**src/rtl/hazard_pkg.sv**
```systemverilog
// Shared types and constants for the 5-stage pipeline hazard controller.
package hazard_pkg;
  typedef enum logic [1:0] {
    ST_RUN = 2'd0,
    ST_LU  = 2'd1,
    ST_FRZ = 2'd2
  } hz_state_e;

  localparam int BR_ID    = 1;
  localparam int BR_EX    = 2;
  localparam int BR_MEM   = 3;
  localparam int REG_ZERO = 0;
  localparam int LAT_W    = 4;
endpackage

```
**src/rtl/hazard_match.sv**
```systemverilog
// rs/rt source comparator against a single writer register; $0 never matches.
module hazard_match
  import hazard_pkg::*;
#(
  parameter int REG_AW = 5
) (
  input  logic [REG_AW-1:0] rs_i,
  input  logic [REG_AW-1:0] rt_i,
  input  logic              use_rs_i,
  input  logic              use_rt_i,
  input  logic [REG_AW-1:0] wreg_i,
  output logic              hit_o
);
  logic wnz;

  assign wnz   = (wreg_i != REG_AW'(REG_ZERO));
  assign hit_o = wnz && ((use_rs_i && (rs_i == wreg_i)) || (use_rt_i && (rt_i == wreg_i)));
endmodule

```
**src/rtl/hazard_ctrl_pipe.sv**
```systemverilog
// Stall/flush controller: load-use FSM, branch/jump flushes, mem_busy freeze, event counters.
module hazard_ctrl_pipe
  import hazard_pkg::*;
#(
  parameter int REG_AW       = 5,
  parameter int LOAD_LAT     = 1,
  parameter int FWD_EN       = 1,
  parameter int RF_WFIRST    = 1,
  parameter int BRANCH_STAGE = 2,
  parameter int CNT_W        = 16
) (
  input  logic              clk,
  input  logic              rst,
  input  logic [REG_AW-1:0] id_rs,
  input  logic [REG_AW-1:0] id_rt,
  input  logic              id_use_rs,
  input  logic              id_use_rt,
  input  logic              id_branch,
  input  logic              id_jump,
  input  logic              ex_regwrite,
  input  logic              ex_memread,
  input  logic [REG_AW-1:0] ex_wreg,
  input  logic              mem_regwrite,
  input  logic              mem_memread,
  input  logic [REG_AW-1:0] mem_wreg,
  input  logic              wb_regwrite,
  input  logic [REG_AW-1:0] wb_wreg,
  input  logic              branch_taken,
  input  logic              mem_busy,
  output logic              pc_stall,
  output logic              ifid_stall,
  output logic              idex_stall,
  output logic              exmem_stall,
  output logic              idex_bubble,
  output logic              flush_ifid,
  output logic              flush_idex,
  output logic              flush_exmem,
  output logic [CNT_W-1:0]  stall_cnt,
  output logic [CNT_W-1:0]  flush_cnt
);
  hz_state_e              state_q, state_d, saved_q, saved_d, cur;
  logic [LAT_W-1:0]       lat_q, lat_d;
  logic [CNT_W-1:0]       stall_cnt_q, stall_cnt_d, flush_cnt_q, flush_cnt_d;
  logic                   ex_hit, mem_hit, wb_hit;
  logic                   lu_hz, br_hz, raw_hz, seq_hz, any_hz;
  logic                   pcs_c, ifs_c, ids_c, exs_c, bub_c, fif_c, fid_c, fex_c;

  hazard_match #(.REG_AW(REG_AW)) u_ex (
    .rs_i(id_rs), .rt_i(id_rt), .use_rs_i(id_use_rs), .use_rt_i(id_use_rt),
    .wreg_i(ex_wreg), .hit_o(ex_hit)
  );
  hazard_match #(.REG_AW(REG_AW)) u_mem (
    .rs_i(id_rs), .rt_i(id_rt), .use_rs_i(id_use_rs), .use_rt_i(id_use_rt),
    .wreg_i(mem_wreg), .hit_o(mem_hit)
  );
  hazard_match #(.REG_AW(REG_AW)) u_wb (
    .rs_i(id_rs), .rt_i(id_rt), .use_rs_i(id_use_rs), .use_rt_i(id_use_rt),
    .wreg_i(wb_wreg), .hit_o(wb_hit)
  );

  assign lu_hz  = ex_memread && ex_regwrite && ex_hit;
  assign br_hz  = (BRANCH_STAGE == BR_ID) && id_branch &&
                  ((ex_regwrite && ex_hit) || (mem_memread && mem_hit));
  assign raw_hz = (ex_regwrite && ex_hit) || (mem_regwrite && mem_hit) ||
                  ((RF_WFIRST == 0) && wb_regwrite && wb_hit);
  // Without forwarding a load keeps matching as it moves down, so no counted stall is needed.
  assign seq_hz = (FWD_EN != 0) && lu_hz;
  assign any_hz = ((FWD_EN != 0) ? lu_hz : raw_hz) || br_hz;
  assign cur    = (state_q == ST_FRZ) ? saved_q : state_q;

  always_comb begin
    state_d = state_q;
    saved_d = saved_q;
    lat_d   = lat_q;
    pcs_c = 1'b0; ifs_c = 1'b0; ids_c = 1'b0; exs_c = 1'b0;
    bub_c = 1'b0; fif_c = 1'b0; fid_c = 1'b0; fex_c = 1'b0;
    if (mem_busy) begin
      pcs_c = 1'b1; ifs_c = 1'b1; ids_c = 1'b1; exs_c = 1'b1;
      state_d = ST_FRZ;
      if (state_q != ST_FRZ) saved_d = state_q;
    end else if (branch_taken) begin
      fif_c   = 1'b1;
      fid_c   = (BRANCH_STAGE >= BR_EX);
      fex_c   = (BRANCH_STAGE >= BR_MEM);
      state_d = ST_RUN;
      lat_d   = '0;
    end else if (cur == ST_LU) begin
      pcs_c = 1'b1; ifs_c = 1'b1; bub_c = 1'b1;
      if (lat_q <= LAT_W'(1)) begin
        state_d = ST_RUN;
        lat_d   = '0;
      end else begin
        state_d = ST_LU;
        lat_d   = lat_q - LAT_W'(1);
      end
    end else if (any_hz) begin
      pcs_c = 1'b1; ifs_c = 1'b1; bub_c = 1'b1;
      state_d = ST_RUN;
      if (seq_hz && (LOAD_LAT > 1)) begin
        state_d = ST_LU;
        lat_d   = LAT_W'(LOAD_LAT - 1);
      end
    end else begin
      state_d = ST_RUN;
      fif_c   = id_jump;
    end
  end

  always_comb begin
    stall_cnt_d = stall_cnt_q;
    flush_cnt_d = flush_cnt_q;
    if (pcs_c && !(&stall_cnt_q)) stall_cnt_d = stall_cnt_q + CNT_W'(1);
    if ((fif_c || fid_c || fex_c) && !(&flush_cnt_q)) flush_cnt_d = flush_cnt_q + CNT_W'(1);
  end

  always_ff @(posedge clk or posedge rst) begin
    if (rst) begin
      state_q     <= ST_RUN;
      saved_q     <= ST_RUN;
      lat_q       <= '0;
      stall_cnt_q <= '0;
      flush_cnt_q <= '0;
    end else begin
      state_q     <= state_d;
      saved_q     <= saved_d;
      lat_q       <= lat_d;
      stall_cnt_q <= stall_cnt_d;
      flush_cnt_q <= flush_cnt_d;
    end
  end

  // Controls are combinational, so reset must mask them directly.
  assign pc_stall    = !rst && pcs_c;
  assign ifid_stall  = !rst && ifs_c;
  assign idex_stall  = !rst && ids_c;
  assign exmem_stall = !rst && exs_c;
  assign idex_bubble = !rst && bub_c;
  assign flush_ifid  = !rst && fif_c;
  assign flush_idex  = !rst && fid_c;
  assign flush_exmem = !rst && fex_c;
  assign stall_cnt   = stall_cnt_q;
  assign flush_cnt   = flush_cnt_q;
endmodule

```
**config.mk**
```make
export PLATFORM = asap7
export DESIGN_NAME = hazard_ctrl_pipe
export DESIGN_NICKNAME = d
export VERILOG_FILES = /design/src/rtl/hazard_pkg.sv /design/src/rtl/hazard_match.sv /design/src/rtl/hazard_ctrl_pipe.sv
export SDC_FILE = /design/constraint.sdc
export NUM_CORES = 1
export LEC_CHECK = 0
export BUFFER_PORTS_ARGS = -buffer_cell BUFx2_ASAP7_75t_R
export CORE_MARGIN = 0.75
export CORE_UTILIZATION = 44
export CORNER = BC
export DETAILED_ROUTE_END_ITERATION = 7
export PLACE_DENSITY_LB_ADDON = 0.25
export SYNTH_ARGS = -nofsm -noshare
export SYNTH_HDL_FRONTEND = slang
export SYNTH_SLANG_ARGS = --single-unit
```
**constraint.sdc**
```tcl
# times in ps, capacitances in fF
create_clock -name clk -period 320 [get_ports clk]
set_clock_uncertainty 10 [all_clocks]
set_input_delay 64 -clock clk [delete_from_list [all_inputs] [get_ports clk]]
set_output_delay 64 -clock clk [all_outputs]
set_load 2 [all_outputs]
```
==> results.txt, run 1 <==
run status - completed
# Max-Cap Violations - 0
fraction of layout cells with a size suffix above 1 - 0.4132
synth unique cells - 34
starting utilization of the core area - 0.4512
fmax - 3549 MHz
maximum level of the CTS H-tree - 2
YS warnings - 1
classification of the worst setup path - reg -> reg
global-route wire length before repair - 965 um
synthesized flop and latch total - 40
placed wire-length estimate - 437.4 um
RSZ-0062 raised after global routing - false
leakage power summed over all cells - 22.88 nW
Die Span Y - 10.30 um
root cell of the clock tree - BUFx2_ASAP7_75t_R
average wire per standard cell - 1.394 um
Inserted Clock Buffers - 5
Final period util - 0.8805
detailed-route wire length - 555 um
final weighted congestion in routability-driven placement - 0.5441
Post-Place Worst Slack - 43.77 ps
final-layout setup total negative slack - 0 ps
largest cells by area after synthesis - DFFASRHQNx1_ASAP7_75t_R, XNOR2x2_ASAP7_75t_R, INVx1_ASAP7_75t_R
R2R setup slack - 38 ps
worst endpoint required time - 336 ps
clk buf depth - 2
hold-critical path endpoint - state_q[1]$_DFF_PP0_
pwr dens - 18,600 nW/um^2
Final Net Count - 371
Worst Hold Path Cells - 1
iteration-0 DRC count of the detailed router - 65
floorplan die area - 106.2 um^2
all-layer global routing usage - 0.06782
insertion delay to the later sink of the worst-skew pair - 39 ps
synthesized instance count - 231
Synth Cell Area - 34.10 um^2
row count - 32
area share of the leading cell type in the synthesized netlist - 0.4446
post-synthesis cell type with the largest combined area - DFFASRHQNx1_ASAP7_75t_R
horizontal die dimension - 10.30 um
DR vias - 2,277
number of buffer and inverter instances along the worst setup path - 0
crit-path leading delay family - simple AND/OR/NAND/NOR gates
routed length on M2 - 214 um
worst-path cell chain - OR5x1 -> OR5x1 -> OR5x1 -> OR3x2 -> AND4x2 -> XNOR2x2
clock-pin slew of the registers on the worst-case setup and hold paths - 27 ps
final cell count without fillers - 398
register area share after synthesis - 0.4446
Commonest cells post-synth - INVx1_ASAP7_75t_R, DFFASRHQNx1_ASAP7_75t_R, XNOR2x2_ASAP7_75t_R
filler cell count in the final layout - 427
async set-or-reset flop fraction in the synthesized netlist - 1.000
clock period minus worst slack - 281.8 ps
max-slew violation count - 0
via density per instance - 5.721
worst-case setup margin in the final layout - 38.23 ps
register area - 15.16 um^2
number of global-route vias before repair - 2,275
hold_sp - mem_busy
Max Fanout on Critical Path - 14
Reg2Reg Capture Point - flush_cnt[4]$_DFFE_PP0P_
Critical Path Slowest Stage Cell - DFFASRHQNx1_ASAP7_75t_R
slew of the pin with the lowest slew margin - 87.00 ps
uppermost layer routed - M5
Area growth syn-to-layout - 24.33%
Post-CTS Repair Setup Buffers - 0
Post-Syn Area per Cell - 0.1476 um^2
Multi-input gate area - 15.99 um^2
CTS tree - built
count of placed standard cells including taps - 390
Worst Setup SP - flush_cnt[3]$_DFFE_PP0P_
largest net degree at the start of global routing - 41
arrival time at the worst endpoint - 298 ps
clk sinks - 40
total core area - 75.58 um^2
worst supply voltage drop on vdd - 3.558 mV
top_reg_cell synth - DFFASRHQNx1_ASAP7_75t_R
R2R depth - 6
nature of the critical path endpoint - flip-flop
Antenna Nets Post-Route - 0
largest incremental delay on the critical path - 54 ps
Worst slew margin - 0.7281
number of port buffers - 62
M3 wire len - 263 um
cell occurring most often along the worst timing path - OR5x1_ASAP7_75t_R
utilization after layout - 0.5610
Post-CTS Hold Fix Bufs - 0
total of endpoints with negative setup slack in the final report - 0
detailed-router iteration count before antenna repair - 2
hold violation count in the final report - 0
GRT overflow - 0
element type at the critical path start - flip-flop
number of top-level pins - 78
number of resized instances in the post-cts repair step - 0
most repeated cell in the gate-level netlist after synthesis - INVx1_ASAP7_75t_R
drt drc - 0
Worst Hold Class - in -> reg
start of the worst register-to-register path - flush_cnt[3]$_DFFE_PP0P_
length of routed M4 wiring - 58 um
Antenna Cells - 0
[state kept, by name, summed over array words and instances (netlist names)]
signal / flops
flush_cnt: 16
stall_cnt: 16
lat_q: 4
saved_q: 2
state_q: 2
[metal layers]
layer,up-vias,track usage
M7,-,0
M3,121,0.1367
M5,0,0.01719
M4,32,0.03483
M6,0,0
M2,1232,0.1424
M1,892,-
[layout by cell type, fill, tap and decap left out, types with 2 or more instances in the layout]
master	n
AND2x2_ASAP7_75t_R	6
AND3x1_ASAP7_75t_R	5
AND3x2_ASAP7_75t_R	7
AND4x1_ASAP7_75t_R	2
AND4x2_ASAP7_75t_R	6
AO21x1_ASAP7_75t_R	6
AOI22x1_ASAP7_75t_R	4
BUFx2_ASAP7_75t_R	68
BUFx3_ASAP7_75t_R	4
DFFASRHQNx1_ASAP7_75t_R	40
INVx1_ASAP7_75t_R	46
NAND2x1_ASAP7_75t_R	3
NOR2x1_ASAP7_75t_R	4
OA21x2_ASAP7_75t_R	4
OAI21x1_ASAP7_75t_R	2
OR2x2_ASAP7_75t_R	6
OR3x1_ASAP7_75t_R	13
OR3x4_ASAP7_75t_R	2
OR4x1_ASAP7_75t_R	9
OR5x1_ASAP7_75t_R	7
TIEHIx1_ASAP7_75t_R	40
XNOR2x1_ASAP7_75t_R	10
XNOR2x2_ASAP7_75t_R	28
[cell families after synthesis]
family | after synthesis | synth area share
compound gates | 19 | 0.06199
xor+xnor | 38 | 0.1830
buf+inv | 56 | 0.08380
flops | 40 | 0.4446
other cells | 2 | 0.002565
simple gates | 76 | 0.2240
[report_power, final]
| part | switching [W] | internal (W) | leakage, nW |
|---|---|---|---|
| clock | 0.0000628 | 0.0000412 | 0.478 |
| sequential | 0.0000719 | 0.000272 | 4.74 |
| combinational | 0.000149 | 0.000192 | 17.7 |
| total | 0.000284 | 0.000505 | 22.9 |
[worst reg2reg max path, stage delays in order (launching register included)]
cell,delay (ps)
DFFASRHQNx1_ASAP7_75t_R,54
OR5x1_ASAP7_75t_R,42
OR5x1_ASAP7_75t_R,40
OR5x1_ASAP7_75t_R,38
OR3x2_ASAP7_75t_R,42
AND4x2_ASAP7_75t_R,23
XNOR2x2_ASAP7_75t_R,20
[how the worst max path moves through the flow]
stage | cells after the start | to | slack [ps]
6_report | 6 | flush_cnt[4]$_DFFE_PP0P_ | 38
5_1_grt | 6 | flush_ifid | 29
4_1_cts | 6 | flush_ifid | 37
3_5_place_dp | 6 | flush_cnt[4]$_DFFE_PP0P_ | 44
3_3_place_gp | 6 | flush_cnt[4]$_DFFE_PP0P_ | 45
2_1_floorplan | 8 | pc_stall | 23
[final cells by class]
class | count | area share
tap | 64 | 0.04402
tie | 41 | 0.04230
sequential | 40 | 0.3576
clock buffer | 7 | 0.01444
timing repair buffer | 66 | 0.1149
clock inverter | 1 | 0.002063
multi-input combinational | 133 | 0.3772
inverter | 46 | 0.04746
[through the flow]
stage                power, W  area, um^2  hold slack (ps)
floorplan           0.0005899       35.81            25.60
global placement    0.0006898       41.70            27.63
detailed placement  0.0006934       41.70            28.01
CTS                 0.0007944       42.40            17.32
global route        0.0008188       42.40            15.87
finish              0.0007886       42.40            18.37
Note: power is estimated with default switching activity, not from simulation.
==> run 2: changes to the inputs <==
--- a/config.mk
+++ b/config.mk
@@ -5,7 +5,9 @@
 export SDC_FILE = /design/constraint.sdc
 export NUM_CORES = 1
 export LEC_CHECK = 0
+export ABC_AREA = 1
 export BUFFER_PORTS_ARGS = -buffer_cell BUFx2_ASAP7_75t_R
+export CAP_MARGIN = 20
 export CORE_MARGIN = 0.75
 export CORE_UTILIZATION = 44
 export CORNER = BC
==> run 2 against run 1 <==
Worst setup slack got worse by 6.4 ps. First-iteration DRC count fell by 34%. Sequential cell count did not move. Synthesized cell count rose by 26%. Worst hold slack got worse by 5.3 ps. Sequential power fell by 46%. Highest routed layer unchanged.
==> results.txt, run 2 <==
run status - completed
maximum level of the CTS H-tree - 2 (unchanged)
register area share after synthesis - 0.3676 (-0.07701)
Final Net Count - 432 (+16%)
area share of the leading cell type in the synthesized netlist - 0.3676 (-0.07701)
fmax - 3470 MHz (-2.2%)
clk buf depth - 2 (unchanged)
hold violation count in the final report - 0 (unchanged)
M3 Use GR - 0.1395 (+0.002875)
post-synthesis cell type with the largest combined area - DFFASRHQNx1_ASAP7_75t_R
Worst slew margin - 0.7083 (-0.01982)
RSZ-0062 raised after global routing - false
placed wire-length estimate - 526.9 um (+20%)
Antenna Nets Post-Route - 0 (unchanged)
arrival time at the worst endpoint - 214 ps (-84 ps)
Inserted Clock Buffers - 5 (unchanged)
clock period minus worst slack - 288.2 ps (+6.417 ps)
Final period util - 0.9006 (+0.02005)
utilization after layout - 0.5416 (-0.01938)
starting utilization of the core area - 0.4516 (about the same)
# Max-Cap Violations - 0 (unchanged)
Synth Cell Area - 41.25 um^2 (+21%)
most repeated cell in the gate-level netlist after synthesis - OAI21x1_ASAP7_75t_R
Post-CTS Hold Fix Bufs - 0 (unchanged)
detailed-router iteration count before antenna repair - 2 (unchanged)
Reg2Reg Capture Point - stall_cnt[13]$_DFFE_PP0P_
element type at the critical path start - flip-flop
Area growth syn-to-layout - 19.94%
DR vias - 2,625 (+15%)
M4 routing resource usage after global routing - 0.02341 (-0.01142)
row count - 35 (+9.4%)
clock-pin slew of the registers on the worst-case setup and hold paths - 29 ps (+2 ps)
floorplan die area - 125.0 um^2 (+18%)
hold_sp - mem_busy
average wire per standard cell - 1.432 um (+2.7%)
GRT overflow - 0 (unchanged)
max-slew violation count - 0 (unchanged)
Commonest cells post-synth - OAI21x1_ASAP7_75t_R, INVx1_ASAP7_75t_R, DFFASRHQNx1_ASAP7_75t_R
Post-Syn Area per Cell - 0.1417 um^2 (-4.0%)
top_reg_cell synth - DFFASRHQNx1_ASAP7_75t_R
worst endpoint required time - 246 ps (-90 ps)
most frequent standard cell in the layout excluding fill and tap cells - BUFx2_ASAP7_75t_R
classification of the worst setup path - reg -> out
routing layer with the top usage in global route - M2
all-layer global routing usage - 0.06936 (+0.001542)
Antenna Cells - 0 (unchanged)
number of global-route vias before repair - 2,684 (+18%)
CTS tree - built
Worst Hold Class - in -> reg
largest cells by area after synthesis - DFFASRHQNx1_ASAP7_75t_R, OAI21x1_ASAP7_75t_R, XOR2x2_ASAP7_75t_R
number of port buffers - 62 (unchanged)
worst supply voltage drop on vdd - 3.818 mV (+7.3%)
Max Fanout on Critical Path - 5 (-9)
final weighted congestion in routability-driven placement - 0.5072 (-6.8%)
leakage power summed over all cells - 26.05 nW (+14%)
detailed-route wire length - 666 um (+20%)
number of top-level pins - 78 (unchanged)
hold-critical path endpoint - state_q[1]$_DFF_PP0_
start of the worst register-to-register path - stall_cnt[0]$_DFFE_PP0P_
via density per instance - 5.645 (-1.3%)
nature of the critical path endpoint - primary output
power after layout - 0.0004989 W (-37%)
synthesized instance count - 291 (+26%)
horizontal die dimension - 11.18 um (+8.5%)
synthesized flop and latch total - 40 (unchanged)
largest net degree at the start of global routing - 41 (unchanged)
R2R setup slack - 44 ps (+5 ps)
global-route wire length before repair - 1139 um (+18%)
async set-or-reset flop fraction in the synthesized netlist - 1.000 (unchanged)
final-layout setup total negative slack - 0 ps (unchanged)
Worst Setup SP - state_q[1]$_DFF_PP0_
clk sinks - 40 (unchanged)
R2R depth - 11 (+5)
iteration-0 DRC count of the detailed router - 43 (-34%)
slew of the pin with the lowest slew margin - 93.34 ps (+6.342 ps)
fraction of layout cells with a size suffix above 1 - 0.3519 (-0.06127)
YS warnings - 1 (unchanged)
total of endpoints with negative setup slack in the final report - 0 (unchanged)
highest-count cells in the layout ignoring fill and taps - BUFx2_ASAP7_75t_R, OAI21x1_ASAP7_75t_R, INVx1_ASAP7_75t_R
synth unique cells - 32 (-5.9%)
M2 track utilization from global routing - 0.1545 (+0.01209)
root cell of the clock tree - BUFx2_ASAP7_75t_R
Die Span Y - 11.18 um (+8.5%)
total core area - 91.34 um^2 (+21%)
drt drc - 0 (unchanged)
Worst Hold Path Cells - 1 (unchanged)
pwr dens - 10,080 nW/um^2 (-46%)
number of resized instances in the post-cts repair step - 0 (unchanged)
insertion delay to the later sink of the worst-skew pair - 42 ps (+3 ps)
Post-CTS Repair Setup Buffers - 0 (unchanged)
==> run 2: changes by cell type after synthesis, moves of 7 or more <==
cell,change
OAI21x1_ASAP7_75t_R,+46
NAND2x1_ASAP7_75t_R,+29
XOR2x2_ASAP7_75t_R,+28
XNOR2x2_ASAP7_75t_R,-23
NOR2x1_ASAP7_75t_R,+19
OR3x1_ASAP7_75t_R,-13
XNOR2x1_ASAP7_75t_R,-10
OR4x1_ASAP7_75t_R,-8
AND3x2_ASAP7_75t_R,-7
OR5x1_ASAP7_75t_R,-7
==> run 2: final cells by class <==
cell class                      count  area, um^2
Tap cell                           70       2.041
Sequential cell                    40       15.16
Timing Repair Buffer               66       4.928
Multi-Input combinational cell    189       22.61
Inverter                           51       2.304
Tie cell                           41       1.793
Clock inverter                      3      0.2624
Fill cell                         515       41.87
Clock buffer                        5      0.3645
==> run 2: logic make-up after synthesis <==
| logic type | Yosys count | share of synthesized area |
|---|---|---|
| AO/OA/AOI/OAI | 61 | 0.1690 |
| XOR/XNOR | 34 | 0.1326 |
| flip-flops | 40 | 0.3676 |
| AND/OR/NAND/NOR | 94 | 0.2467 |
| other | 2 | 0.002121 |
| buffers and inverters | 60 | 0.08201 |
==> run 2: worst max-delay path: stages, from the launching register on <==
cell,delay [ps]
DFFASRHQNx1_ASAP7_75t_R,51
INVx1_ASAP7_75t_R,9
AND4x1_ASAP7_75t_R,21
AO21x1_ASAP7_75t_R,18
OAI21x1_ASAP7_75t_R,18
NAND2x2_ASAP7_75t_R,21
AND2x2_ASAP7_75t_R,19
BUFx2_ASAP7_75t_R,15
==> run 2: metrics by stage <==
| stage | hold WS, ps | area [um^2] | instances | worst slack, ps |
|---|---|---|---|---|
| floorplan | 32.95 | 42.95 | 330 | 19.29 |
| CTS | 12.52 | 49.47 | 465 | 31.07 |
| detailed placement | 34.87 | 48.84 | 457 | 32.01 |
| global placement | 34.13 | 48.84 | 457 | 32.41 |
| finish | 13.02 | 49.47 | 465 | 31.81 |
| global route | 10.87 | 49.47 | 465 | 23.68 |
==> run 2: power by group <==
group	leakage (nW)	switching, W	internal [W]	total [W]
registers	4.16	0.0000303	0.000156	0.000186
clock network	0.413	0.0000726	0.0000282	0.000101
logic	21.5	0.000113	0.0000990	0.000212
total	26.0	0.000216	0.000283	0.000499
==> run 2: worst max path at each step <==
stage,endpoint,depth (start not counted)
after global routing,pc_stall,6
after global placement,pc_stall,9
after detailed placement,pc_stall,9
after CTS,pc_stall,6
after floorplan,pc_stall,4
final,pc_stall,7
==> run 2: routing by layer <==
layer  vias up  wire length, um  share of wire
M3         118              331           0.50
M7           -                0              0
M2        1411              257           0.39
M4          39               49          0.074
M6           0                0              0
M5           0               28          0.042
M1        1057                -              -
==> run 3: changes to the inputs <==
--- a/config.mk
+++ b/config.mk
@@ -5,8 +5,7 @@
 export SDC_FILE = /design/constraint.sdc
 export NUM_CORES = 1
 export LEC_CHECK = 0
-export ABC_AREA = 1
-export BUFFER_PORTS_ARGS = -buffer_cell BUFx2_ASAP7_75t_R
+export BUFFER_PORTS_ARGS = -buffer_cell BUFx4_ASAP7_75t_R
 export CAP_MARGIN = 20
 export CORE_MARGIN = 0.75
 export CORE_UTILIZATION = 44
==> run 3 against run 2 <==
Register-to-register slack got worse by 4 ps. Non-clock buffer count stayed put. Die area decreased by 15%. Combinational power is 83% higher. First-iteration DRC count shrank 4.7%. Critical path type unchanged. Sequential cell count is the same. Via count fell by 14%.
==> results.txt, run 3 (synthesis results as in run 1) <==
run status - completed
hold-critical path endpoint - state_q[1]$_DFF_PP0_
maximum level of the CTS H-tree - 2 (unchanged)
Post-CTS Repair Setup Buffers - 0 (unchanged)
total of endpoints with negative setup slack in the final report - 0 (unchanged)
Post-Place Worst Slack - 39.06 ps (+7.051 ps)
RSZ-0062 raised after global routing - false
most frequent standard cell in the layout excluding fill and tap cells - BUFx4_ASAP7_75t_R
global-route wire length before repair - 975 um (-14%)
post-route cell area - 44.18 um^2 (-11%)
final weighted congestion in routability-driven placement - 0.5379 (+6.1%)
average wire per standard cell - 1.416 um (-1.2%)
Area growth syn-to-layout - 29.54%
worst supply voltage drop on vdd - 4.040 mV (+5.8%)
placed wire-length estimate - 440.7 um (-16%)
horizontal die dimension - 10.30 um (-7.9%)
hold violation count in the final report - 0 (unchanged)
Reg2Reg Capture Point - flush_cnt[4]$_DFFE_PP0P_
max-slew violation count - 0 (unchanged)
number of global-route vias before repair - 2,276 (-15%)
start of the worst register-to-register path - flush_cnt[3]$_DFFE_PP0P_
Max Fanout on Critical Path - 4 (-1)
all-layer global routing usage - 0.06823 (-0.001139)
arrival time at the worst endpoint - 211 ps (-3 ps)
number of port buffers - 62 (unchanged)
floorplan die area - 106.2 um^2 (-15%)
Inserted Clock Buffers - 5 (unchanged)
leakage power summed over all cells - 25.20 nW (-3.3%)
cell area reported after detailed placement - 43.51 um^2 (-11%)
Post-CTS Hold Fix Bufs - 0 (unchanged)
largest net degree at the start of global routing - 41 (unchanged)
Worst slew margin - 0.7178 (+0.009450)
Worst Hold Path Cells - 1 (unchanged)
starting utilization of the core area - 0.4512 (about the same)
highest-count cells in the layout ignoring fill and taps - BUFx4_ASAP7_75t_R, INVx1_ASAP7_75t_R, DFFASRHQNx1_ASAP7_75t_R, TIEHIx1_ASAP7_75t_R, XNOR2x2_ASAP7_75t_R
detailed-route wire length - 562 um (-16%)
number of top-level pins - 78 (unchanged)
R2R setup slack - 40 ps (-4 ps)
insertion delay to the later sink of the worst-skew pair - 39 ps (-3 ps)
row count - 32 (-8.6%)
final cell count without fillers - 397 (-15%)
root cell of the clock tree - BUFx2_ASAP7_75t_R
iteration-0 DRC count of the detailed router - 41 (-4.7%)
Worst Hold Class - in -> reg
clock-pin slew of the registers on the worst-case setup and hold paths - 25 ps (-4 ps)
CTS tree - built
worst endpoint required time - 246 ps (about the same)
Antenna Nets Post-Route - 0 (unchanged)
nature of the critical path endpoint - primary output
detailed-router iteration count before antenna repair - 2 (unchanged)
GRT overflow - 0 (unchanged)
Final period util - 0.8907 (-0.009867)
count of placed standard cells including taps - 390 (-15%)
clk sinks - 40 (unchanged)
clock period minus worst slack - 285.0 ps (-3.158 ps)
worst-case setup margin in the final layout - 34.97 ps (+3.158 ps)
Antenna Cells - 0 (unchanged)
fmax - 3508 MHz (+1.1%)
slew of the pin with the lowest slew margin - 90.31 ps (-3.024 ps)
DR vias - 2,269 (-14%)
tightest hold margin - 22.22 ps (+9.198 ps)
hold_sp - mem_busy
clk buf depth - 2 (unchanged)
final-layout setup total negative slack - 0 ps (unchanged)
fraction of layout cells with a size suffix above 1 - 0.4114 (+0.05951)
number of resized instances in the post-cts repair step - 0 (unchanged)
drt drc - 0 (unchanged)
total core area - 75.58 um^2 (-17%)
Final Net Count - 371 (-14%)
Die Span Y - 10.30 um (-7.9%)
R2R depth - 6 (-5)
via density per instance - 5.715 (+1.2%)
# Max-Cap Violations - 0 (unchanged)
pwr dens - 18,930 nW/um^2 (+88%)
classification of the worst setup path - reg -> out
element type at the critical path start - flip-flop
-- run 3: cell types whose count changed in the layout (fill, tap and decap cells not counted), moves of 8 or more --
cell                 previous run  this run
BUFx2_ASAP7_75t_R              67         6
NOR2x1_ASAP7_75t_R             23         4
XOR2x2_ASAP7_75t_R             28         0
XNOR2x1_ASAP7_75t_R             0        10
OR4x1_ASAP7_75t_R               1         9
NAND2x1_ASAP7_75t_R            32         3
XNOR2x2_ASAP7_75t_R             5        28
OR3x1_ASAP7_75t_R               0        13
OAI21x1_ASAP7_75t_R            48         2
BUFx4_ASAP7_75t_R               0        62
-- run 3: worst max-delay path: stages (launching register included) --
cell,delay [ps]
DFFASRHQNx1_ASAP7_75t_R,57
NOR2x1_ASAP7_75t_R,15
AOI22x1_ASAP7_75t_R,18
OA21x2_ASAP7_75t_R,22
OA211x2_ASAP7_75t_R,26
AND2x2_ASAP7_75t_R,15
BUFx4_ASAP7_75t_R,19
-- run 3: metal layers --
layer  part of all wire  global-route usage  wire, um  vias up
M4                 0.11             0.03708        60       27
M7                    0                   0         0        -
M5                0.030             0.01797        17        0
M1                    -                   -         -      894
M2                 0.37              0.1380       209     1214
M3                 0.49              0.1398       274      134
M6                    0                   0         0        0
-- run 3: worst max-delay path by stage --
| stage | from | endpoint | slack [ps] | cells past startpoint |
|---|---|---|---|---|
| after global routing | state_q[1]$_DFF_PP0_ | flush_ifid | 25 | 6 |
| after CTS | state_q[1]$_DFF_PP0_ | flush_ifid | 34 | 6 |
| after global placement | ex_wreg[4] | idex_bubble | 39 | 8 |
| final | state_q[1]$_DFF_PP0_ | flush_ifid | 35 | 6 |
| after floorplan | ex_wreg[4] | pc_stall | 23 | 8 |
| after detailed placement | ex_wreg[4] | idex_bubble | 39 | 8 |
-- run 3: through the flow --
stage                 util  total power [W]
CTS                 0.5845        0.0008419
finish              0.5845        0.0008364
detailed placement  0.5756        0.0007412
global route        0.5845        0.0008676
floorplan                -        0.0005899
global placement    0.5756        0.0007376
-- run 3: layout make-up --
type                       count  area [um^2]
tie                           41        1.793
multi-input combinational    133        15.99
tap                           64        1.866
clock buffer                   7       0.6707
fill                         388        31.41
inverter                      46        2.012
sequential                    40        15.16
timing repair buffer          66        6.678
-- run 3: report_power, final --
group	leakage, nW	internal, W	switching [W]
Sequential	4.74	0.000272	0.0000723
Clock	0.489	0.0000462	0.0000581
Combinational	20.0	0.000240	0.000149
Total	25.2	0.000557	0.000279
